$ cat src/rtl/prio_enc_pkg.sv
// Shared definitions for the parametrised priority encoder.
//   MODE_FIXED / MODE_RR : values of in_mode_rr
//   rr_next(code, n)     : round-robin pointer that follows a win at 'code'
//                          among 'n' request lines, wrapping N-1 -> 0 explicitly
package prio_enc_pkg;

    localparam logic MODE_FIXED = 1'b0;
    localparam logic MODE_RR    = 1'b1;

    // Explicit wrap so non-power-of-two N never lands on an index >= N.
    function automatic int rr_next(input int code, input int n);
        return (code == n - 1) ? 0 : code + 1;
    endfunction

endpackage

$ cat src/rtl/prio_find.sv
// Combinational winner search over an N-bit request vector.
//   vec      in  N  request vector
//   start    in  W  first index examined in ascending mode (must be < N)
//   dir_high in  1  1 = highest set index wins; 0 = ascending from start, wrapping
//   code     out W  winning index (0 when none)
//   onehot   out N  one-hot of the winner (0 when none)
//   none     out 1  vec is all zero
module prio_find #(
    parameter int N = 8,
    parameter int W = $clog2(N)
) (
    input  logic [N-1:0] vec,
    input  logic [W-1:0] start,
    input  logic         dir_high,
    output logic [W-1:0] code,
    output logic [N-1:0] onehot,
    output logic         none
);

    always_comb begin
        int s;
        int idx;
        code = '0;
        none = ~|vec;
        s    = int'(start);
        idx  = 0;
        if (dir_high) begin
            // Ascending scan: the last hit is the highest set index.
            for (int i = 0; i < N; i++) begin
                if (vec[i]) code = W'(i);
            end
        end else begin
            // Scan offsets from far to near so the nearest hit at or after
            // start (modulo N) is the one left in code.
            for (int k = N - 1; k >= 0; k--) begin
                idx = s + k;
                if (idx >= N) idx = idx - N;
                if (vec[idx]) code = W'(idx);
            end
        end
        onehot = none ? '0 : (N'(1) << code);
    end

endmodule

$ cat src/rtl/prio_encoder_rr.sv
// N-to-log2(N) priority encoder with registered result and valid/ready on
// both sides. Each accepted beat is reduced to one winning index, either by
// fixed priority (highest index wins) or round-robin from an internal pointer.
//   clk, rst    clock, synchronous active-high reset
//   in_valid    in   beat present on in_data / in_mode_rr
//   in_ready    out  beat can be taken this cycle
//   in_data     in   N-bit request vector
//   in_mode_rr  in   0 = fixed priority, 1 = round-robin
//   out_valid   out  result held in the output register
//   out_ready   in   consumer takes the result this cycle
//   out_code    out  W-bit winning index
//   out_onehot  out  one-hot of the winner (zero when out_zero)
//   out_zero    out  accepted request vector was all zero
module prio_encoder_rr #(
    parameter int N = 8,
    parameter int W = $clog2(N)
) (
    input  logic         clk,
    input  logic         rst,
    input  logic         in_valid,
    output logic         in_ready,
    input  logic [N-1:0] in_data,
    input  logic         in_mode_rr,
    output logic         out_valid,
    input  logic         out_ready,
    output logic [W-1:0] out_code,
    output logic [N-1:0] out_onehot,
    output logic         out_zero
);
    import prio_enc_pkg::*;

    logic [W-1:0] f_code;
    logic [N-1:0] f_onehot;
    logic         f_none;
    logic         accept;

    logic [W-1:0] ptr;
    logic         vld_p1;
    logic [W-1:0] code_p1;
    logic [N-1:0] onehot_p1;
    logic         zero_p1;

    // Single output slot: free when empty or being drained this cycle.
    assign in_ready = !vld_p1 || out_ready;
    assign accept   = in_valid && in_ready;

    prio_find #(.N(N), .W(W)) u_find (
        .vec      (in_data),
        .start    (ptr),
        .dir_high (in_mode_rr == MODE_FIXED),
        .code     (f_code),
        .onehot   (f_onehot),
        .none     (f_none)
    );

    // ---- stage p1: output register and round-robin pointer ----
    always_ff @(posedge clk) begin
        if (rst) begin
            vld_p1    <= 1'b0;
            code_p1   <= '0;
            onehot_p1 <= '0;
            zero_p1   <= 1'b0;
            ptr       <= '0;
        end else if (accept) begin
            vld_p1    <= 1'b1;
            code_p1   <= f_code;
            onehot_p1 <= f_onehot;
            zero_p1   <= f_none;
            if (in_mode_rr == MODE_RR && !f_none)
                ptr <= W'(rr_next(int'(f_code), N));
        end else if (out_ready) begin
            // Drained with nothing new: result fields keep their last values.
            vld_p1 <= 1'b0;
        end
    end

    assign out_valid  = vld_p1;
    assign out_code   = code_p1;
    assign out_onehot = onehot_p1;
    assign out_zero   = zero_p1;

endmodule

$ cat config.mk
export PLATFORM = ihp-sg13g2
export DESIGN_NAME = prio_encoder_rr
export DESIGN_NICKNAME = d
export VERILOG_FILES = /design/src/rtl/prio_enc_pkg.sv /design/src/rtl/prio_find.sv /design/src/rtl/prio_encoder_rr.sv
export SDC_FILE = /design/constraint.sdc
export NUM_CORES = 1
export LEC_CHECK = 0
export BUFFER_PORTS_ARGS = -buffer_cell sg13g2_buf_1
export CAP_MARGIN = 20
export CORE_MARGIN = 30
export CORE_UTILIZATION = 30
export DETAILED_ROUTE_END_ITERATION = 8
export SETUP_SLACK_MARGIN = 0.02
export SLEW_MARGIN = 20
export SYNTH_ARGS = -nofsm -noshare
export SYNTH_HDL_FRONTEND = slang
export SYNTH_SLANG_ARGS = --single-unit
$ cat constraint.sdc
create_clock -name clk -period 2.05 [get_ports clk]
set_clock_uncertainty 0.2 [all_clocks]
set_input_delay 0.41 -clock clk [delete_from_list [all_inputs] [get_ports clk]]
set_output_delay 0.41 -clock clk [all_outputs]
set_load 0.05 [all_outputs]
==> run summary, run 1 <==
Slew Limit Fails -> 0
Global Route Usage Sum -> 3.72%
Bufs on Longest Clock Path -> 2
Worst path max stage delay -> 0.22 ns
Clk sink count -> 16
Share of post-route cells with drive strength above 1 -> 10.6%
Clk network pwr share -> 13.7%
Number of library cell types mapped by synthesis -> 35
Max-Cap Viols -> 0
Switch share -> 31.1%
Setup Crit Path Kind -> in2reg
Top Ports -> 27
Run status -> finished clean
Final Hold Fails -> 0
Period minus WS final -> 1.93 ns
Total gr overflow -> 0
Worst Tran Pin Value -> 0.276 ns
CP endpoint kind -> flip-flop
Finished Layout Cells -> 330
Synth Area per Inst -> 13.8 sq um
Worst path bufs/invs -> 3
Crit path max fanout -> 7
Most frequent cells in the layout -> 67 x buf_1, 31 x o21ai_1, 20 x nand2_1, 16 x a21oi_1, 16 x tiehi
Drt drc -> 0
Combinational share of power -> 45.1%
Max-fanout violation count -> 0
Die Y -> 167 microns
Antenna Violating Nets Remaining -> 0
P_sw -> 0.356 mW
Yosys warns -> 1
Initial core utilization -> 30.5%
Final #Nets -> 345
Root buf cell -> buf_4
Crit-path slowest cell -> a221oi_1
Post-DP HPWL -> 6400 microns
Cell family with the largest share of critical-path delay -> compound AO/OA/AOI/OAI gates
Fillers -> 772
Area Growth Syn to Fin -> 17.7%
Sequential area share after synthesis -> 22.7%
Final Util -> 35.9%
Insertion delay to the later sink of the worst-skew pair -> 0.18 ns
DR vias -> 2047
Syn Std Cell Area -> 3460 sq um
FMAX -> 0.518 GHz
Period utilization -> 94.2%
WL/cell -> 23.3 microns
First-pass GRT wire length -> 12600 microns
Worst EP required -> 1.90 ns
CTS tree -> built
Max VDD drop -> 8.21 mV
Crit-path cells -> buf_1, buf_8, mux2_1, nand2b_1, mux2_2, and2_1, o21ai_1, a221oi_1, buf_8, a21oi_2, o21ai_1
Pre-antenna DRT Iters -> 4
Static leakage -> 467 nW
CTS H-Tree Depth -> 2
N_diodes -> 0
Die ar. -> 28000 sq um
Flop pwr share -> 41.2%
CP startpoint kind -> input port
Post-Route WL -> 7690 microns
Most common cell after layout, fill and taps aside -> buf_1
Final GP Congestion -> 0.464
Hold_buf cts -> 0
Buffers on Ports -> 26
Total CTS buffers -> 5
Iter 0 DRT Violations -> 115
Initial antenna violation count -> 0
DP Cell Count -> 324
Placeable Area -> 11300 sq um
Largest net degree at the start of global routing -> 9
CTS clk-pin slew, worst paths -> 0.04 ns
Vias in the first global route -> 2017
Pwr per Cell Area -> 281 nW/um^2
Tightest Hold Check Type -> reg2reg
Critical path data arrival time -> 1.78 ns
Die X -> 167 microns
Int Power -> 0.787 mW
Row cnt -> 28
Final Setup Violations -> 0
Well tap count -> 0
RSZ-0062 raised after global routing -> yes
DR vias/cell -> 6.20
Post-synthesis register bit count -> 16
Prevailing post-synth register cell -> dfrbpq_1
Cell count after synthesis -> 251
Worst slew margin -> 89.0%
per-layer routing:
metal,track usage [%],wire (microns),up-vias
Metal5,0,40,-
Metal3,4.84,2790,62
Metal4,0,297,5
Metal1,-,-,1061
Metal2,10.7,4560,919
kinds of logic (layout without fill, tap and decap cells):
group	Yosys count	after routing	synth area share (%)
mux	24	24	17.5
compound gates	68	68	19.9
flops	16	16	22.7
buf+inv	36	100	11.1
xor+xnor	2	2	0.840
other cells	1	16	0.210
simple gates	104	104	27.9
registers in the layout, indices dropped and copies added (netlist names):
signal      cells
out_code        3
out_valid       1
out_zero        1
ptr             3
out_onehot      8
power by group through the flow:
stage / Clock [mW] / Sequential, mW / Combinational [mW]
final: 0.157 / 0.470 / 0.516
after global routing: 0.178 / 0.473 / 0.562
after CTS: 0.164 / 0.470 / 0.508
after detailed placement: 0 / 0.474 / 0.506
after global placement: 0 / 0.474 / 0.501
after floorplan: 0 / 0.499 / 0.356
path summary, 6_finish.rpt:
check | endpoint | startpoint | depth (start not counted) | slack (ns)
worst max-delay path | out_onehot[1] | in_data[4] | 11 | 0.12
worst min-delay path | out_onehot[4] | out_onehot[4] | 2 | 0.08
worst max register to register | out_onehot[3] | ptr[2] | 9 | 0.15
worst min register to register | out_onehot[4] | out_onehot[4] | 2 | 0.08
synthesized netlist by cell type, types with 7 or more instances:
| cell type | instances | share of area, % |
|---|---|---|
| a21oi_1 | 16 | 4.2 |
| a22oi_1 | 9 | 2.8 |
| and2_1 | 7 | 1.8 |
| buf_2 | 8 | 2.1 |
| dfrbpq_1 | 16 | 23 |
| inv_1 | 14 | 2.2 |
| mux2_1 | 11 | 5.8 |
| mux4_1 | 8 | 8.8 |
| nand2_1 | 20 | 4.2 |
| nand2b_1 | 12 | 3.1 |
| nand3_1 | 13 | 3.4 |
| nor2_1 | 14 | 2.9 |
| nor3_1 | 7 | 1.8 |
| o21ai_1 | 31 | 8.1 |
| or3_1 | 7 | 2.6 |
repair_timing:
item                                    4_1_cts  5_1_grt
setup buffers                                 0        1
gates resized for setup                       0        9
endpoints found under the setup margin        0       13
worst register-to-register path: stages (launching register included):
cell and delay (ns):
dfrbpq_1 0.24, buf_8 0.12, mux2_2 0.20, a21o_1 0.13
a221oi_1 0.18, nand2_1 0.14, nor4_2 0.15, or3_2 0.19
nand3_1 0.12, o21ai_1 0.09
per-stage QoR:
stage                     setup TNS, ns  worst slack [ns]  hold slack [ns]  cell area (sq um)  power [mW]
after floorplan                       0             0.196            0.207               3570       0.855
after global placement           -0.175           -0.0336           0.0742               3960       0.975
after detailed placement         -0.249           -0.0433           0.0753               3960       0.980
after CTS                             0            0.0447           0.0851               4040        1.14
after global routing                  0            0.0136           0.0991               4070        1.21
final                                 0             0.119           0.0808               4070        1.14
cell type report:
class	count	area (sq um)	area share, %
clock buffers	5	72.6	1.78
flip-flops and latches	16	787	19.3
inverters	14	76.2	1.87
repair buffers	81	715	17.6
tie cells	16	116	2.85
multi-input cells	198	2300	56.6
Power figures use the tool's default switching activity.
==> run 2, diff against run 1 <==
--- a/config.mk
+++ b/config.mk
@@ -10,6 +10,7 @@
 export CORE_MARGIN = 30
 export CORE_UTILIZATION = 30
 export DETAILED_ROUTE_END_ITERATION = 8
+export PLACE_DENSITY = 0.49
 export SETUP_SLACK_MARGIN = 0.02
 export SLEW_MARGIN = 20
 export SYNTH_ARGS = -nofsm -noshare
==> run 2 against run 1 <==
Net effect: first-iteration DRC count down 28%; critical endpoint is now ptr[2]; routed wire length up 6.0%; largest cell class unchanged; fmax about the same; highest routed layer is now Metal4; flip-flop and latch count unchanged; critical path type unchanged.
==> run summary, run 2 (synthesis gave the netlist of run 1 again) <==
Final #Nets -> 359 (+4.1%)
Cell family with the largest share of critical-path delay -> simple AND/OR/NAND/NOR gates
CP startpoint kind -> input port
Most frequent cells in the layout -> 74 x buf_1, 31 x o21ai_1, 20 x nand2_1, 16 x a21oi_1, 16 x tiehi
Post-DP HPWL -> 6660 microns (+4.1%)
Worst hold slack -> 0.0806 ns (-0.000203 ns)
Setup Crit Path Kind -> in2reg
Period utilization -> 94.2% (about the same)
Min-delay src -> out_onehot[6]
Pwr per Cell Area -> 278 nW/um^2 (-0.95%)
Crit path max fanout -> 8 (+1)
Largest net degree at the start of global routing -> 9 (unchanged)
PnR Total Power -> 1.16 mW (+1.7%)
Max-fanout violation count -> 0 (unchanged)
Worst Tran Pin Value -> 0.312 ns (+0.0361 ns)
Top Ports -> 27 (unchanged)
Period minus WS final -> 1.93 ns (+0.000908 ns)
Total CTS buffers -> 5 (unchanged)
Iter 0 DRT Violations -> 83 (-28%)
Worst EP required -> 1.90 ns (about the same)
RSZ-0062 raised after global routing -> no
CTS clk-pin slew, worst paths -> 0.04 ns (about the same)
Final Util -> 36.9% (+0.94 points)
Hold path cells -> 2 (unchanged)
Buffers on Ports -> 26 (unchanged)
Final Setup Violations -> 0 (unchanged)
Clk sink count -> 16 (unchanged)
Die X -> 167 microns (unchanged)
N_diodes -> 0 (unchanged)
Worst reg2reg setup slack -> 0.14 ns (about the same)
Worst slew margin -> 87.6% (-1.4 points)
Insertion delay to the later sink of the worst-skew pair -> 0.18 ns (about the same)
Pre-antenna DRT Iters -> 4 (unchanged)
Well tap count -> 0 (unchanged)
Die Y -> 167 microns (unchanged)
Initial antenna violation count -> 0 (unchanged)
Metal3 WL post-DR -> 3330 microns (+19%)
Reg2reg end -> ptr[2]
Share of post-route cells with drive strength above 1 -> 12.2% (+1.6 points)
Final GP Congestion -> 0.470 (+1.2%)
Metal3 usage -> 5.77% (+0.94 points)
Run status -> finished clean
Max-Cap Viols -> 0 (unchanged)
Antenna Violating Nets Remaining -> 0 (unchanged)
DR vias/cell -> 5.93 (-4.4%)
Root buf cell -> buf_4
Total gr overflow -> 0 (unchanged)
Initial core utilization -> 30.5% (unchanged)
Crit-path slowest cell -> a221oi_1
R2R depth -> 10 (+1)
WL/cell -> 23.7 microns (+1.7%)
CTS tree -> built
RR Startpoint -> ptr[1]
Worst path max stage delay -> 0.19 ns (-0.03 ns)
GRT Metal2 Usage -> 10.6% (-0.13 points)
Critical path data arrival time -> 1.78 ns (about the same)
Crit-path cells -> buf_1, buf_8, mux2_1, and3_1, a221oi_1, nand2_1, nor3_1, or3_2, a21o_1, nand3_1
Metal2 Wirelength -> 4740 microns (+3.9%)
FMAX -> 0.518 GHz (about the same)
First-pass GRT wire length -> 13200 microns (+4.5%)
Final Hold Fails -> 0 (unchanged)
Placement Setup Slack -> -0.0352 ns (+0.00803 ns)
Static leakage -> 459 nW (-1.9%)
DR vias -> 2040 (-0.34%)
Post-Route WL -> 8150 microns (+6.0%)
Vias in the first global route -> 2156 (+6.9%)
Row cnt -> 28 (unchanged)
Final worst slack -> 0.118 ns (-0.000908 ns)
CTS H-Tree Depth -> 2 (unchanged)
CP startpoint -> in_data[4]
Hold Crit Endpoint -> out_onehot[6]
Post-CTS Setup Bufs -> 0 (unchanged)
Bufs on Longest Clock Path -> 2 (unchanged)
Slew Limit Fails -> 0 (unchanged)
CP endpoint kind -> flip-flop
Worst path bufs/invs -> 2 (-1)
DR WL Metal4 -> 83 microns (-72%)
Die ar. -> 28000 sq um (unchanged)
Most common cell after layout, fill and taps aside -> buf_1
GR peak layer -> Metal2
Drt drc -> 0 (unchanged)
Tightest Hold Check Type -> reg2reg
Area Growth Syn to Fin -> 20.8%
Max reg flops -> 8 (unchanged)
Placeable Area -> 11300 sq um (unchanged)
GR Util Metal4 -> 0.0158% (+0.016 points)
Max VDD drop -> 2.02 mV (-75%)
Global Route Usage Sum -> 3.96% (+0.24 points)
run 2: cell count changes in the layout (fill, tap and decap cells not counted), sizes merged:
cell / delta
buf: +14
run 2: area by class of cell:
| type | count | area [sq um] |
|---|---|---|
| fillers | 779 | 7150 |
| multi-input cells | 198 | 2290 |
| repair buffers | 95 | 829 |
| flip-flops and latches | 16 | 789 |
| tie cells | 16 | 116 |
| inverters | 14 | 78.0 |
| clock buffers | 5 | 72.6 |
run 2: power breakdown:
group | internal [mW] | switching, mW
sequential | 0.457 | 0.0175
combinational | 0.247 | 0.277
clock | 0.0893 | 0.0730
run 2: worst register-to-register path, stage by stage (launching register included):
cell      delay [ns]
dfrbpq_2        0.24
buf_8           0.12
buf_8           0.08
mux4_1          0.23
mux2_1          0.14
a22oi_1         0.10
nand2b_1        0.09
nor3_1          0.17
or3_2           0.20
a21o_1          0.13
nand3_1         0.10
run 2: worst max-delay path by stage:
stage / endpoint / slack (ns) / cells after the start
detailed placement: out_onehot[2] / -0.04 / 10
global route: out_onehot[3] / 0.01 / 10
CTS: ptr[2] / 0.04 / 9
floorplan: out_onehot[0] / 0.20 / 7
global placement: out_onehot[1] / -0.02 / 11
finish: ptr[2] / 0.12 / 10
run 2: what timing repair did:
| action | in CTS | in global routing |
|---|---|---|
| hold buffers | 0 | 0 |
| endpoints found under the setup margin | 0 | 13 |
| gates resized for setup | 0 | 7 |
run 2: routing by layer:
metal / part of all wire [%] / up-vias
Metal1: - / 1089
Metal2: 58 / 930
Metal3: 41 / 21
Metal4: 1.0 / 0
Metal5: 0 / -
run 2: per-stage QoR:
step | cell area (sq um) | std cells | TNS, ns
global route | 4180 | 344 | 0
floorplan | 3570 | 266 | 0
CTS | 4160 | 344 | 0
detailed placement | 4090 | 339 | -0.182
finish | 4180 | 344 | 0
global placement | 4090 | 339 | -0.0705
==> run 3, diff against run 2 <==
--- a/config.mk
+++ b/config.mk
@@ -7,7 +7,7 @@
 export LEC_CHECK = 0
 export BUFFER_PORTS_ARGS = -buffer_cell sg13g2_buf_1
 export CAP_MARGIN = 20
-export CORE_MARGIN = 30
+export CORE_ASPECT_RATIO = 0.9
 export CORE_UTILIZATION = 30
 export DETAILED_ROUTE_END_ITERATION = 8
 export PLACE_DENSITY = 0.49
==> run 3 against run 2 <==
Net effect: critical path depth unchanged; fmax rose by 1.7%; sequential power is essentially flat; clock power down 5%; count of clock-buffer cells in the layout stayed put; worst hold slack about the same; sequential share of layout area hardly changed; largest power group unchanged.
==> run summary, run 3 (synthesis gave the netlist of run 1 again) <==
Run status -> finished clean
Hold Crit Endpoint -> out_onehot[6]
Multi-input logic area -> 2290 sq um (-0.32%)
Metal3 usage -> 8.37% (+2.6 points)
Placeable Area -> 11100 sq um (-2.1%)
Global Route Usage Sum -> 5.27% (+1.3 points)
R2R depth -> 9 (-1)
Pwr per Cell Area -> 274 nW/um^2 (-1.5%)
Most frequent cells in the layout -> 82 x buf_1, 31 x o21ai_1, 20 x nand2_1, 16 x a21oi_1, 16 x tiehi
Period utilization -> 92.7% (-1.5 points)
Total CTS buffers -> 5 (unchanged)
Placement Setup Slack -> -0.0661 ns (-0.0308 ns)
Root buf cell -> buf_4
Initial antenna violation count -> 0 (unchanged)
First-pass GRT wire length -> 12800 microns (-3.0%)
Final #Nets -> 365 (+1.7%)
Max-Cap Viols -> 0 (unchanged)
Bufs on Longest Clock Path -> 2 (unchanged)
RSZ-0062 raised after global routing -> yes
Final Hold Fails -> 0 (unchanged)
Insertion delay to the later sink of the worst-skew pair -> 0.18 ns (about the same)
Clk sink count -> 16 (unchanged)
Worst slew margin -> 87.5% (about the same)
Max-fanout violation count -> 0 (unchanged)
WL/cell -> 21.9 microns (-7.5%)
Max reg flops -> 8 (unchanged)
Critical path data arrival time -> 1.75 ns (-0.03 ns)
Die Y -> 137 microns (-18%)
Worst path bufs/invs -> 2 (unchanged)
CP endpoint kind -> flip-flop
Hold path cells -> 2 (unchanged)
Final Util -> 37.6% (+0.73 points)
GR peak layer -> Metal2
Final worst slack -> 0.150 ns (+0.0317 ns)
Switch share -> 31.2% (-0.42 points)
Crit-path slowest cell -> a221oi_1
Storage element area -> 787 sq um (-0.23%)
Post-DP HPWL -> 6420 microns (-3.6%)
DR vias -> 2037 (-0.15%)
N_diodes -> 0 (unchanged)
CP most frequent cell -> buf_1
Iter 0 DRT Violations -> 97 (+17%)
Die X -> 148 microns (-11%)
Antenna Violating Nets Remaining -> 0 (unchanged)
Drt drc -> 0 (unchanged)
Tightest Hold Check Type -> reg2reg
Min-delay src -> out_onehot[6]
Hold_buf cts -> 0 (unchanged)
FMAX -> 0.526 GHz (+1.7%)
Area Growth Syn to Fin -> 20.6%
Die ar. -> 20300 sq um (-28%)
Reg2reg end -> out_onehot[3]
CTS clk-pin slew, worst paths -> 0.03 ns (about the same)
Total gr overflow -> 0 (unchanged)
CTS H-Tree Depth -> 2 (unchanged)
Crit path max fanout -> 6 (-2)
Fillers -> 748 (-4.0%)
Buffers on Ports -> 26 (unchanged)
Final GP Congestion -> 0.436 (-7.4%)
Crit-path cells -> buf_1, buf_1, mux2_1, and3_1, a221oi_1, nand2_1, nor3_1, or3_2, nand3_1, o21ai_1
Well tap count -> 0 (unchanged)
Final Setup Violations -> 0 (unchanged)
Share of post-route cells with drive strength above 1 -> 10.6% (-1.6 points)
Largest net degree at the start of global routing -> 9 (unchanged)
P_sw -> 0.357 mW (-3.0%)
Combinational share of power -> 45.1% (about the same)
Static leakage -> 445 nW (-2.9%)
Worst EP required -> 1.90 ns (about the same)
RR Startpoint -> ptr[1]
Clk network pwr share -> 13.6% (-0.4 points)
Row cnt -> 26 (-7.1%)
DR vias/cell -> 5.82 (-1.9%)
Int Power -> 0.784 mW (-1.1%)
Vias in the first global route -> 2132 (-1.1%)
Cell family with the largest share of critical-path delay -> simple AND/OR/NAND/NOR gates
Flop pwr share -> 41.3% (+0.4 points)
Initial core utilization -> 31.2% (+0.67 points)
Setup Crit Path Kind -> in2reg
Post-Route WL -> 7670 microns (-5.9%)
Slew Limit Fails -> 0 (unchanged)
Worst path max stage delay -> 0.19 ns (about the same)
Pre-antenna DRT Iters -> 4 (unchanged)
CTS tree -> built
Setup_tns -> 0 ns (unchanged)
Top Ports -> 27 (unchanged)
GRT Metal2 Usage -> 13.2% (+2.6 points)
Period minus WS final -> 1.90 ns (-0.0317 ns)
GR Util Metal4 -> 0% (-0.016 points)
CP startpoint kind -> input port
Worst reg2reg setup slack -> 0.16 ns (+0.02 ns)
Most common cell after layout, fill and taps aside -> buf_1
Max VDD drop -> 3.26 mV (+61%)
Worst Tran Pin Value -> 0.314 ns (+0.00203 ns)
-- run 3: cell types whose count changed in the layout (fill, tap and decap cells not counted) --
cell      change
buf_1         +8
buf_8         -3
buf_4         +1
dfrbpq_1      +1
dfrbpq_2      -1
inv_1         +1
inv_2         -1
nor3_1        +1
nor3_2        -1
-- run 3: how the worst max path moves through the flow --
stage          depth (start not counted)       endpoint  startpoint  slack (ns)
2_1_floorplan                          7  out_onehot[0]  in_data[1]        0.20
3_3_place_gp                           9  out_onehot[3]  in_data[7]       -0.03
3_5_place_dp                          10  out_onehot[3]  in_data[0]       -0.07
6_report                              10  out_onehot[3]  in_data[0]        0.15
4_1_cts                                9  out_onehot[3]      ptr[2]        0.05
5_1_grt                               10  out_onehot[3]  in_data[0]        0.02
-- run 3: per-stage QoR --
| stage | power, mW | hold WS, ns | std cells | instance area [sq um] |
|---|---|---|---|---|
| after floorplan | 0.855 | 0.207 | 266 | 3570 |
| after global placement | 0.988 | 0.0727 | 345 | 4080 |
| after detailed placement | 0.985 | 0.0759 | 345 | 4080 |
| after CTS | 1.14 | 0.0854 | 350 | 4150 |
| after global routing | 1.22 | 0.0954 | 350 | 4170 |
| final | 1.14 | 0.0809 | 350 | 4170 |
-- run 3: per-layer routing --
layer	routed length [microns]	part of all wire [%]	vias to the layer above
Metal1	-	-	1100
Metal2	4180	54	914
Metal5	0	0	-
Metal4	88	1.1	0
Metal3	3400	44	23
-- run 3: cell type report --
class | count | area share [%]
multi-input combinational | 198 | 54.8
tie | 16 | 2.79
timing repair buffer | 101 | 19.9
sequential | 16 | 18.9
inverter | 14 | 1.83
clock buffer | 5 | 1.74
-- run 3: power by group through the flow --
stage | registers, mW | clock network, mW | logic [mW]
global route | 0.474 | 0.174 | 0.568
CTS | 0.471 | 0.162 | 0.512
finish | 0.472 | 0.155 | 0.515
detailed placement | 0.475 | 0 | 0.510
floorplan | 0.499 | 0 | 0.356
global placement | 0.476 | 0 | 0.512
-- run 3: worst min-delay path, cell delays in order (launching register included) --
cell and delay, ns:
dfrbpq_1 0.18, nand2_1 0.03, o21ai_1 0.04
-- run 3: timing repair --
item | 4_1_cts | 5_1_grt
gates resized for setup | 0 | 7
hold endpoints to repair | 0 | 0
endpoints found under the setup margin | 0 | 12
setup buffers | 0 | 0
